<file path="config.mk">
export PLATFORM = asap7
export DESIGN_NAME = map_align_ctrl
export DESIGN_NICKNAME = d
export VERILOG_FILES = /design/src/rtl/map_align_ctrl.sv
export SDC_FILE = /design/constraint.sdc
export NUM_CORES = 1
export LEC_CHECK = 0
export BUFFER_PORTS_ARGS = -buffer_cell BUFx2_ASAP7_75t_R
export CAP_MARGIN = 20
export CELL_PAD_IN_SITES_DETAIL_PLACEMENT = 1
export CELL_PAD_IN_SITES_GLOBAL_PLACEMENT = 1
export CORE_ASPECT_RATIO = 0.8
export CORE_MARGIN = 2.5
export CORE_UTILIZATION = 42
export CORNER = TC
export DETAILED_ROUTE_END_ITERATION = 10
export PLACE_DENSITY = 0.79
export SLEW_MARGIN = 25
export SYNTH_ARGS = -nofsm -noshare
export SYNTH_HDL_FRONTEND = slang
export SYNTH_SLANG_ARGS = --single-unit
</file>
<file path="constraint.sdc">
# times in ps, capacitances in fF
create_clock -name clk -period 430 [get_ports clk]
set_input_delay 64.5 -clock clk [delete_from_list [all_inputs] [get_ports clk]]
set_output_delay 64.5 -clock clk [all_outputs]
set_load 2 [all_outputs]
</file>
<file path="src/rtl/map_align_ctrl.sv">
// Bit-order alignment controller: steers the mapping-stage bypass select until TRAIN_WORD is seen.
// Latency: all outputs registered; lock declared on the edge of the LOCK_CNT-th consecutive match.
// Backpressure: none; map_dout is sampled every cycle and never stalled.
module map_align_ctrl #(
  parameter logic [31:0] TRAIN_WORD   = 32'hBC3C_5A96,
  parameter int          LOCK_CNT     = 8,
  parameter int          UNLOCK_CNT   = 4,
  parameter int          SETTLE       = 2,
  parameter int          TIMEOUT      = 64,
  parameter int          MAX_ATTEMPTS = 4
) (
  input  logic        clk,
  input  logic        rst,
  input  logic        enable,
  input  logic        train_mode,
  input  logic [31:0] map_dout,
  output logic        bypass,
  output logic        locked,
  output logic        align_err,
  output logic [2:0]  state_dbg,
  output logic [2:0]  attempts
);

  localparam int SW = $clog2(SETTLE + 1);
  localparam int MW = $clog2(LOCK_CNT + 1);
  localparam int TW = $clog2(TIMEOUT + 1);
  localparam int UW = $clog2(UNLOCK_CNT + 1);
  localparam int AW = $clog2(MAX_ATTEMPTS + 1);

  localparam logic [SW-1:0] SETTLE_MAX = SW'(SETTLE);
  localparam logic [MW-1:0] LOCK_MAX   = MW'(LOCK_CNT);
  localparam logic [TW-1:0] TMO_MAX    = TW'(TIMEOUT);
  localparam logic [UW-1:0] UNLOCK_MAX = UW'(UNLOCK_CNT);
  localparam logic [AW-1:0] ATT_MAX    = AW'(MAX_ATTEMPTS);

  typedef enum logic [2:0] {
    ST_IDLE   = 3'd0,
    ST_SETTLE = 3'd1,
    ST_HUNT   = 3'd2,
    ST_LOCKED = 3'd3,
    ST_FAIL   = 3'd4
  } state_t;

  state_t        state_q, state_d;
  logic [SW-1:0] settle_q, settle_d;
  logic [MW-1:0] match_q, match_d;
  logic [TW-1:0] tmo_q, tmo_d;
  logic [UW-1:0] miss_q, miss_d;
  logic [AW-1:0] att_q, att_d;
  logic          bypass_q, bypass_d;
  logic          locked_q, locked_d;
  logic          err_q, err_d;
  logic          is_match;

  assign is_match = (map_dout == TRAIN_WORD);

  always_ff @(posedge clk) begin
    if (rst) begin
      state_q  <= ST_IDLE;
      settle_q <= '0;
      match_q  <= '0;
      tmo_q    <= '0;
      miss_q   <= '0;
      att_q    <= '0;
      bypass_q <= 1'b0;
      locked_q <= 1'b0;
      err_q    <= 1'b0;
    end else begin
      state_q  <= state_d;
      settle_q <= settle_d;
      match_q  <= match_d;
      tmo_q    <= tmo_d;
      miss_q   <= miss_d;
      att_q    <= att_d;
      bypass_q <= bypass_d;
      locked_q <= locked_d;
      err_q    <= err_d;
    end
  end

  always_comb begin
    state_d  = state_q;
    settle_d = settle_q;
    match_d  = match_q;
    tmo_d    = tmo_q;
    miss_d   = miss_q;
    att_d    = att_q;
    bypass_d = bypass_q;
    locked_d = locked_q;
    err_d    = err_q;

    if (!enable) begin
      // bypass is deliberately kept so a re-enable resumes with the last good mapping
      state_d  = ST_IDLE;
      locked_d = 1'b0;
      err_d    = 1'b0;
    end else begin
      unique case (state_q)
        ST_IDLE: begin
          locked_d = 1'b0;
          err_d    = 1'b0;
          settle_d = '0;
          att_d    = '0;
          state_d  = ST_SETTLE;
        end

        ST_SETTLE: begin
          settle_d = (settle_q == SETTLE_MAX) ? settle_q : settle_q + 1'b1;
          if (settle_d == SETTLE_MAX) begin
            match_d = '0;
            tmo_d   = '0;
            state_d = ST_HUNT;
          end
        end

        ST_HUNT: begin
          match_d = !is_match ? '0 : (match_q == LOCK_MAX) ? match_q : match_q + 1'b1;
          tmo_d   = (tmo_q == TMO_MAX) ? tmo_q : tmo_q + 1'b1;
          // a lock completing on the timeout edge wins over the toggle
          if (match_d == LOCK_MAX) begin
            locked_d = 1'b1;
            miss_d   = '0;
            state_d  = ST_LOCKED;
          end else if (tmo_d == TMO_MAX) begin
            att_d = (att_q == ATT_MAX) ? att_q : att_q + 1'b1;
            if (att_d == ATT_MAX) begin
              err_d   = 1'b1;
              state_d = ST_FAIL;
            end else begin
              bypass_d = ~bypass_q;
              settle_d = '0;
              state_d  = ST_SETTLE;
            end
          end
        end

        ST_LOCKED: begin
          if (!train_mode) begin
            miss_d = '0;
          end else begin
            miss_d = is_match ? '0 : (miss_q == UNLOCK_MAX) ? miss_q : miss_q + 1'b1;
            // relock hunts on the current mapping without re-settling
            if (miss_d == UNLOCK_MAX) begin
              locked_d = 1'b0;
              match_d  = '0;
              tmo_d    = '0;
              state_d  = ST_HUNT;
            end
          end
        end

        ST_FAIL: begin
          err_d    = 1'b1;
          locked_d = 1'b0;
        end

        default: state_d = ST_IDLE;
      endcase
    end
  end

  assign bypass    = bypass_q;
  assign locked    = locked_q;
  assign align_err = err_q;
  assign state_dbg = state_q;
  assign attempts  = 3'(att_q);

endmodule

</file>
==> impl_metrics.yaml, run 1 <==
die:
  die_h_um: 12.21
  ios: 45
  core_area_um2: 60.51
  row_count: 25
  initial_core_util_pct: 45.08
  die_w_um: 14.01
  dieArea_um2: 171.0
critical_path:
  cp_top_family: "simple AND/OR/NAND/NOR gates"
  max_stage_delay_ps: 86
  crit_path_max_fanout: 8
  crit_top_cell: "OA21x2"
  rr_startpoint: "tmo_q[0]"
  crit_chain: "OR5x1 -> NOR2x1 -> AO21x1 -> OA21x2 -> AND5x1 -> OA21x2"
  critPathBufInv: 0
  endpoint_kind: "flip-flop"
  cp-endpoint: "attempts[0]"
  rrSetupSlack_ps: 93
  r2r-end: "attempts[0]"
  crit_type: "reg -> reg"
  arrival_ps: 378
  cp.depth: 6
  r2r_cells: 6
  cp_data_required_time_ps: 471
  start_kind: "flip-flop"
  crit_path_start: "tmo_q[0]"
  slowest_stage: "DFFHQNx1"
global_routing:
  grt_pass1_vias: 2251
  grt_overflow: 0
  grt_pass1_wl_um: 1105
  track_usage_pct: 4.935
  grt_max_degree: 25
final_layout:
  fillers: 481
  syn_to_final_growth_pct: 16.04
  drive_gt1_share_pct: 35.51
  fin_area_um2: 31.65
  antenna_cells: 0
  multi_input_area_um2: 17.88
  fin_nets: 313
  ff_latch_area_um2: 7.290
hold_path:
  hold_path.class: "in -> reg"
sta:
  hold_viol_final: 0
  period_share_pct: 78.35
  setup_viol: 0
  fin_hold_ws_ps: 53.75
  rsz0062_at_grt: "false"
  worst-slew-pin-transition_ps: 111.5
  final_max_slew_viol_count: 0
  finClkSkew_ps: 5.859
  slew_headroom_pct: 65.16
  timing.final.ws_setup_ps: 93.10
  finalSetupTns_ps: 0
  timing.fmax_ghz: 2.968
  layout_min_cycle_time_ps: 336.9
yosys:
  synth_nets: 273
  yosys.area.top_type: "DFFHQNx1"
  synth.distinct_cells: 36
  synthTopCellsByArea: "DFFHQNx1 (27%), NOR2x1 (5.5%), AO21x1 (4.8%), INVx1 (4.8%), NAND2x1 (4.8%)"
  synth_most_common_cell: "INVx1"
  syn_avg_cell_area_um2: 0.1151
  yosysTopAreaCellShare_pct: 26.72
  ys_ff_latch: 25
  yosysSeqAreaShare_pct: 26.72
  ys_top_cells_by_count: "INVx1 (30), DFFHQNx1 (25), NOR2x1 (17)"
  ys.flop_type: "DFFHQNx1"
  syn_inst: 237
  synthArstFlopShare_pct: 0
  yosysWarnings: 1
  syn-cell-area_um2: 27.28
cts:
  cts.repair.resized: 0
  ctsHoldBuffers: 0
  path_clk_slew_ps: 46
  root_buffer: "BUFx2"
  cts.sink_count: 25
  cts_tree: "done"
  postCtsSetupBuffers: 0
  htreeDepth: 1
  insertion_delay_ps: 52
  clock_path_buffers: 2
  cts_made_buffers: 3
routing:
  drtAntennaViolNets: 0
  vias: 2325
  post_drt_wl_per_cell_um: 2.141
  vias_per_cell: 7.132
  drt-total-wl_um: 698
  drtIter0Drc: 88
  dr.pass1.iters: 2
  drc: 0
placement:
  place_area_um2: 31.23
  io_buffers: 44
  hpwlAfterDp_um: 568.5
  pre_cts_ws_ps: 51.85
  gp_congestion: 0.5629
power_and_ir_drop:
  powerDensity_mw_per_mm2: 4422
  ir_drop_mv: 1.988
  p_leak_nw: 28.98
run:
  drv_cap: 0
outcome:
  status: "completed"
-- sequential cells by signal, summed over array words and instances, names as in the netlist --
| name | count |
|---|---|
| settle_q | 2 |
| attempts | 3 |
| locked | 1 |
| state_dbg | 3 |
| align_err | 1 |
| miss_q | 3 |
| bypass | 1 |
| tmo_q | 7 |
| match_q | 4 |
-- tightest hold or removal path: cells and delay by family --
kind                   cells  cell delay [ps]
buffers and inverters      2               47
AOI/OAI and AO/OA          1               14
-- metrics by stage --
stage | std cells | total power, mW | utilization, %
2_1_floorplan | 237 | 0.09613 | -
3_3_place_gp | 322 | 0.1042 | 51.61
3_5_place_dp | 322 | 0.1045 | 51.61
4_1_cts | 326 | 0.1407 | 52.31
5_1_grt | 326 | 0.1443 | 52.31
6_report | 326 | 0.1400 | 52.31
-- worst min-delay path by stage --
stage	start	endpoint	slack, ps	cells past startpoint
CTS	rst	tmo_q[0]	55	3
detailed placement	match_q[0]	match_q[0]	68	1
floorplan	match_q[0]	match_q[0]	62	1
finish	rst	tmo_q[0]	54	3
global route	rst	tmo_q[0]	55	3
global placement	match_q[0]	match_q[0]	69	1
-- cell families (layout without fill, tap and decap cells) --
kind of cell	count (synthesis)	after routing	synth area share [%]
xor+xnor	3	3	1.764
compound gates	59	59	25.23
buf+inv	40	79	7.750
simple gates	110	110	38.54
flops	25	25	26.72
-- power breakdown --
group          internal (mW)  leakage (nW)  switching, mW  total, mW
logic                 0.0139          23.0         0.0154     0.0293
registers             0.0695          5.48        0.00232     0.0719
clock network         0.0170         0.512         0.0218     0.0388
total                  0.100          29.0         0.0395      0.140
-- routing by layer --
| layer | global-route usage [%] | wire length [um] |
|---|---|---|
| M4 | 1.871 | 55 |
| M5 | 1.861 | 52 |
| M7 | 0 | 0 |
| M6 | 0 | 0 |
| M2 | 10.85 | 275 |
| M3 | 9.374 | 315 |
-- cell usage in the layout (no fill, tap or decap), types with 2 or more instances in the layout --
cell type,count
OA21x2,12
AND4x1,12
AND3x1,14
OR2x2,10
OAI22x1,3
AND5x1,3
NAND2x1,15
BUFx2,47
AO32x1,2
AO221x1,2
AOI211x1,2
INVx1,30
OR3x1,10
OA211x2,5
AOI21x1,3
AND2x2,8
OAI21x1,7
OR5x1,9
NOR2x1,17
AO21x1,15
OR4x1,6
DFFHQNx1,25
AO21x2,3
XNOR2x2,3
-- final cells by class --
type,count,area share (%)
timing repair buffer,45,10.41
multi-input combinational,172,56.47
clock buffer,4,1.336
sequential,25,23.03
tap,50,4.606
inverter,30,4.146
Power figures use the tool's default switching activity.
==> run 2, diff against run 1 <==
--- a/config.mk
+++ b/config.mk
@@ -11,10 +11,10 @@
 export CELL_PAD_IN_SITES_GLOBAL_PLACEMENT = 1
 export CORE_ASPECT_RATIO = 0.8
 export CORE_MARGIN = 2.5
-export CORE_UTILIZATION = 42
+export CORE_UTILIZATION = 38
 export CORNER = TC
 export DETAILED_ROUTE_END_ITERATION = 10
-export PLACE_DENSITY = 0.79
+export PLACE_DENSITY = 0.76
 export SLEW_MARGIN = 25
 export SYNTH_ARGS = -nofsm -noshare
 export SYNTH_HDL_FRONTEND = slang
==> constraint.sdc (replaced) <==
# times in ps, capacitances in fF
create_clock -name clk -period 290 [get_ports clk]
set_input_delay 43.5 -clock clk [delete_from_list [all_inputs] [get_ports clk]]
set_output_delay 43.5 -clock clk [all_outputs]
set_load 2 [all_outputs]
==> run 2 against run 1 <==
  * Global-route usage down 0.067 points
  * Power up 45%
  * Clock power grew 19%
  * Flip-flop and latch count did not move
  * Cell count grew 11%
  * First-iteration DRC count down 27%
  * Clock-buffer cell count unchanged
  * Utilization down 2.0 points
  * Register-to-register slack worse by 84 ps
  * Hold slack got worse by 24 ps
==> impl_metrics.yaml, run 2 (synthesis results as in run 1) <==
final_layout:
  fillers: 527
  syn_to_final_growth_pct: 26.30
  antenna_cells: 0
  top_regs: "tmo_q x7, match_q x4"
  largest_register: "tmo_q"
  final_common_cell: "BUFx2"
  drive_gt1_share_pct: 43.00
  fin_cells: 361
  post-route-util_pct: 50.30
  largest_register_ff_count: 7
  fin_nets: 344
  mostFrequentLayoutCells: "BUFx2 (48), BUFx3 (31), INVx1 (30), DFFHQNx1 (24), NOR2x1 (17)"
critical_path:
  start_kind: "flip-flop"
  cp_data_required_time_ps: 333
  rrSetupSlack_ps: 9
  crit_path_start: "tmo_q[2]"
  crit_type: "reg -> reg"
  slowest_stage: "DFFHQNx1"
  rr_startpoint: "tmo_q[2]"
  r2r-end: "attempts[0]"
  cp-endpoint: "attempts[0]"
  max_stage_delay_ps: 67
  crit_path_max_fanout: 5
  crit_top_cell: "OA21x2"
  crit_chain: "OR5x1 -> NOR2x1 -> AO21x2 -> OA21x2 -> AND5x1 -> OA21x2"
  endpoint_kind: "flip-flop"
  arrival_ps: 325
  r2r_cells: 6
placement:
  io_buffers: 44
  hpwlAfterDp_um: 616.7
  pre_cts_ws_ps: -23.75
  dpl.cell_count: 354
  gp_congestion: 0.5527
die:
  dieArea_um2: 182.0
  ios: 45
  die_h_um: 12.58
  die_w_um: 14.47
  row_count: 27
  core_area_um2: 68.50
  initial_core_util_pct: 39.83
cts:
  cts_tree: "done"
  cts_made_buffers: 3
  path_clk_slew_ps: 47
  root_buffer: "BUFx2"
  insertion_delay_ps: 53
  cts.sink_count: 25
  htreeDepth: 1
  clock_path_buffers: 2
sta:
  setup_viol: 0
  worst-slew-pin-transition_ps: 100.7
  finalSetupTns_ps: 0
  layout_min_cycle_time_ps: 281.2
  final_max_slew_viol_count: 0
  hold_viol_final: 0
  fin_hold_ws_ps: 29.38
  timing.fmax_ghz: 3.556
  rsz0062_at_grt: "false"
  timing.final.ws_setup_ps: 8.790
  slew_headroom_pct: 68.53
  finClkSkew_ps: 6.219
  period_share_pct: 96.97
power_and_ir_drop:
  p_leak_nw: 34.98
  ir_drop_mv: 1.937
  powerDensity_mw_per_mm2: 5881
routing:
  post_drt_wl_per_cell_um: 2.066
  drc: 0
  drtAntennaViolNets: 0
  drtIter0Drc: 64
  vias_per_cell: 6.903
  drt-total-wl_um: 746
  vias: 2492
  dr.pass1.iters: 3
global_routing:
  grt_pass1_vias: 2401
  grt_use_m3_pct: 9.098
  grt_pass1_wl_um: 1172
  grt_overflow: 0
  grt_max_degree: 14
  grtUsagem4_pct: 1.459
  busiest_layer: "M2"
  track_usage_pct: 4.868
  use_m2_pct: 10.47
run:
  drv_cap: 0
outcome:
  status: "completed"
hold_path:
  hold_path.class: "in -> reg"
  holdPathStages: 3
[run 2: stage by stage]
| stage | power (mW) | cell area [um2] |
|---|---|---|
| 6_report | 0.2026 | 34.45 |
| 5_1_grt | 0.2096 | 34.45 |
| 4_1_cts | 0.2023 | 34.16 |
| 3_5_place_dp | 0.1603 | 33.87 |
| 3_3_place_gp | 0.1600 | 33.87 |
| 2_1_floorplan | 0.1427 | 27.31 |
[run 2: layer usage]
layer,wire (um),vias to the layer above,part of all wire [%]
M1,-,996,-
M2,288,1290,39
M3,332,142,45
M4,57,64,7.6
M5,68,0,9.1
M6,0,0,0
M7,0,-,0
[run 2: cell type report]
type	instances	area, um2	share of cell area (%)
Timing Repair Buffer	76	6.065	17.60
Multi-Input combinational cell	172	17.90	51.97
Inverter	30	1.312	3.809
Sequential cell	25	7.305	21.20
Clock buffer	4	0.2916	0.8464
Tap cell	54	1.575	4.570
[run 2: critical path: cells and delay by family, from the launching register on]
kind	cells	cell delay, ps
DFF	1	67
AOI/OAI and AO/OA	3	86
and+or+nand+nor	3	120
[run 2: report_power, final]
group	switching [mW]	total [mW]	internal (mW)
logic	0.0261	0.0517	0.0255
registers	0.00152	0.105	0.103
clock network	0.0322	0.0463	0.0141
[run 2: repair_timing]
| item | 4_1_cts | 5_1_grt |
|---|---|---|
| gates resized for setup | 0 | 2 |
| setup endpoints to repair | 0 | 5 |
| endpoints found under the hold margin | 0 | 0 |
| setup buffers | 0 | 3 |
| hold buffers | 0 | 0 |
[run 2: worst min-delay path by stage]
stage                     startpoint     endpoint  slack [ps]
after floorplan           match_q[0]   match_q[0]          62
after global placement    match_q[0]   match_q[0]          74
after detailed placement   align_err    align_err          76
after CTS                        rst  attempts[1]          30
after global routing             rst  attempts[1]          29
final                            rst  attempts[1]          29
==> run 3, diff against run 2 <==
--- a/config.mk
+++ b/config.mk
@@ -5,13 +5,14 @@
 export SDC_FILE = /design/constraint.sdc
 export NUM_CORES = 1
 export LEC_CHECK = 0
+export ABC_AREA = 1
 export BUFFER_PORTS_ARGS = -buffer_cell BUFx2_ASAP7_75t_R
 export CAP_MARGIN = 20
 export CELL_PAD_IN_SITES_DETAIL_PLACEMENT = 1
 export CELL_PAD_IN_SITES_GLOBAL_PLACEMENT = 1
 export CORE_ASPECT_RATIO = 0.8
 export CORE_MARGIN = 2.5
-export CORE_UTILIZATION = 38
+export CORE_UTILIZATION = 40
 export CORNER = TC
 export DETAILED_ROUTE_END_ITERATION = 10
 export PLACE_DENSITY = 0.76
==> run 3 against run 2 <==
  * Area after synthesis rose by 36%
  * Sequential share of layout area fell by 4.2 points
  * Utilization fell by 2.5 points
  * Clock-buffer cell count did not move
  * First-iteration DRC count fell by 44%
  * Register-to-register slack improved by 2 ps
  * Via count rose by 7.8%
  * Cell count rose by 22%
  * Power rose by 25%
  * Highest routed layer unchanged
==> impl_metrics.yaml, run 3 <==
outcome:
  status: "completed"
global_routing:
  grt_overflow: 0
  grt_pass1_wl_um: 1266
  grt_max_degree: 21
  track_usage_pct: 4.442
  grt_pass1_vias: 2752
sta:
  worst-slew-pin-transition_ps: 90.96
  layout_min_cycle_time_ps: 279.1
  hold_viol_final: 0
  timing.fmax_ghz: 3.583
  period_share_pct: 96.25
  slew_headroom_pct: 71.58
  fin_hold_ws_ps: 29.45
  rsz0062_at_grt: "false"
  final_max_slew_viol_count: 0
  finClkSkew_ps: 4.074
  setup_viol: 0
  finalSetupTns_ps: 0
placement:
  io_buffers: 44
  dpl.cell_count: 435
  place_area_um2: 42.46
  gp_congestion: 0.5152
  hpwlAfterDp_um: 673.5
final_layout:
  fin_cells: 439
  syn_to_final_growth_pct: 15.47
  antenna_cells: 0
  drive_gt1_share_pct: 32.10
  largest_register: "tmo_q"
  top_regs: "tmo_q x7, match_q x4"
  largest_register_ff_count: 7
  mostFrequentLayoutCells: "NOR2x1 (47), NAND2x1 (45), BUFx2 (44), INVx1 (37), AOI21x1 (30)"
  fin_nets: 414
  final_common_cell: "NOR2x1"
  post-route-util_pct: 47.79
  fin_area_um2: 42.98
yosys:
  yosysSeqAreaShare_pct: 19.58
  syn_inst: 323
  yosys.area.top_type: "DFFHQNx1"
  synthArstFlopShare_pct: 0
  synth_comb_area_leader: "simple AND/OR/NAND/NOR gates"
  synthXorXnorAreaFrac_pct: 3.094
  ys_top_cells_by_count: "NOR2x1 (47), NAND2x1 (45), INVx1 (37)"
  yosys.area_share.simple_pct: 46.65
  syn_avg_cell_area_um2: 0.1152
  ys_ff_latch: 25
  yosysWarnings: 1
  synth_most_common_cell: "NOR2x1"
  ys.flop_type: "DFFHQNx1"
  synth_nets: 359
  synthTopCellsByArea: "DFFHQNx1 (20%), NOR2x1 (11%), NAND2x1 (11%), AOI21x1 (9.4%), NAND3x1 (6.0%)"
  synth_compound_area_share_pct: 20.49
  syn-cell-area_um2: 37.22
  yosysTopAreaCellShare_pct: 19.58
  synth_fa_ha_area_share_pct: 0
  synth.distinct_cells: 35
critical_path:
  crit_chain: "BUFx3 -> AND2x2 -> INVx1 -> NAND3x2 -> INVx6 -> AO21x1 -> AOI21x1"
  rr_startpoint: "state_dbg[1]"
  rrSetupSlack_ps: 11
  critPathBufInv: 3
  max_stage_delay_ps: 74
  r2r-end: "tmo_q[6]"
  cp.depth: 7
  endpoint_kind: "flip-flop"
  crit_type: "reg -> reg"
  slowest_stage: "DFFHQNx1"
  crit_path_max_fanout: 19
  cp_top_family: "buffers and inverters"
  r2r_cells: 7
  cp_data_required_time_ps: 331
  start_kind: "flip-flop"
  arrival_ps: 320
hold_path:
  holdPathStages: 5
  min_to: "state_dbg[0]"
  min_from: "rst"
  hold_path.class: "in -> reg"
routing:
  vias: 2686
  drc: 0
  drt-total-wl_um: 773
  drtIter0Drc: 36
  vias_per_cell: 6.118
  drtAntennaViolNets: 0
  dr.pass1.iters: 3
  post_drt_wl_per_cell_um: 1.761
run:
  drv_cap: 0
cts:
  root_buffer: "BUFx4"
  path_clk_slew_ps: 31
  cts_made_buffers: 3
  cts.sink_count: 25
  postCtsSetupBuffers: 0
  insertion_delay_ps: 56
  htreeDepth: 1
  clock_path_buffers: 2
  ctsHoldBuffers: 0
  cts_tree: "done"
die:
  die_w_um: 15.79
  ios: 45
  initial_core_util_pct: 41.38
  die_h_um: 13.63
  core_area_um2: 89.94
  dieArea_um2: 215.1
  row_count: 31
power_and_ir_drop:
  p_leak_nw: 37.64
  ir_drop_mv: 2.614
  powerDensity_mw_per_mm2: 5915
## run 3: logic make-up (layout without fill, tap and decap cells)
logic type             after synthesis  count (layout)
XOR/XNOR                             7               7
buffers and inverters               60             114
flip-flops                          25              25
AO/OA/AOI/OAI                       68              68
AND/OR/NAND/NOR                    163             163
## run 3: how the worst max path moves through the flow
stage / start / end / slack, ps
2_1_floorplan: match_q[1] / align_err / 10
3_3_place_gp: match_q[0] / settle_q[1] / 9
3_5_place_dp: match_q[0] / attempts[2] / 6
4_1_cts: match_q[0] / settle_q[1] / 4
5_1_grt: match_q[2] / settle_q[1] / 0.6
6_report: state_dbg[1] / tmo_q[6] / 11
## run 3: what timing repair did
item                       4_1_cts  5_1_grt
hold endpoints to repair         0        0
resized for setup                0        1
setup endpoints to repair        0        5
## run 3: through the flow
stage | power [mW] | setup WS [ps]
final | 0.2542 | 10.88
after global routing | 0.2621 | 0.6274
after CTS | 0.2553 | 4.495
after detailed placement | 0.1911 | 5.579
after global placement | 0.1903 | 8.694
after floorplan | 0.1720 | 9.522
## run 3: power breakdown
| group | switching [mW] | internal [mW] | leakage (nW) | total, mW |
|---|---|---|---|---|
| combinational | 0.0493 | 0.0288 | 31.4 | 0.0781 |
| sequential | 0.00324 | 0.105 | 5.54 | 0.108 |
| clock | 0.0348 | 0.0334 | 0.665 | 0.0681 |
| total | 0.0873 | 0.167 | 37.6 | 0.254 |
## run 3: worst min-delay path: stages
cell and delay, ps:
BUFx2 14, INVx1 6, AND2x2 21, OAI21x1 8
NOR2x1 9
## run 3: area by class of cell
class | count | area, um2
well taps | 62 | 1.808
flip-flops and latches | 25 | 7.305
fillers | 656 | 46.96
repair buffers | 58 | 4.549
multi-input cells | 238 | 26.14
clock buffers | 4 | 0.5103
inverters | 52 | 2.668
## run 3: layer usage
| metal | wire length, um | track usage [%] | part of all wire (%) | vias up |
|---|---|---|---|---|
| M1 | - | - | - | 1128 |
| M2 | 315 | 9.588 | 41 | 1432 |
| M3 | 351 | 8.659 | 45 | 81 |
| M4 | 52 | 1.941 | 6.7 | 45 |
| M5 | 53 | 1.384 | 6.9 | 0 |
| M6 | 0 | 0 | 0 | 0 |
| M7 | 0 | 0 | 0 | - |
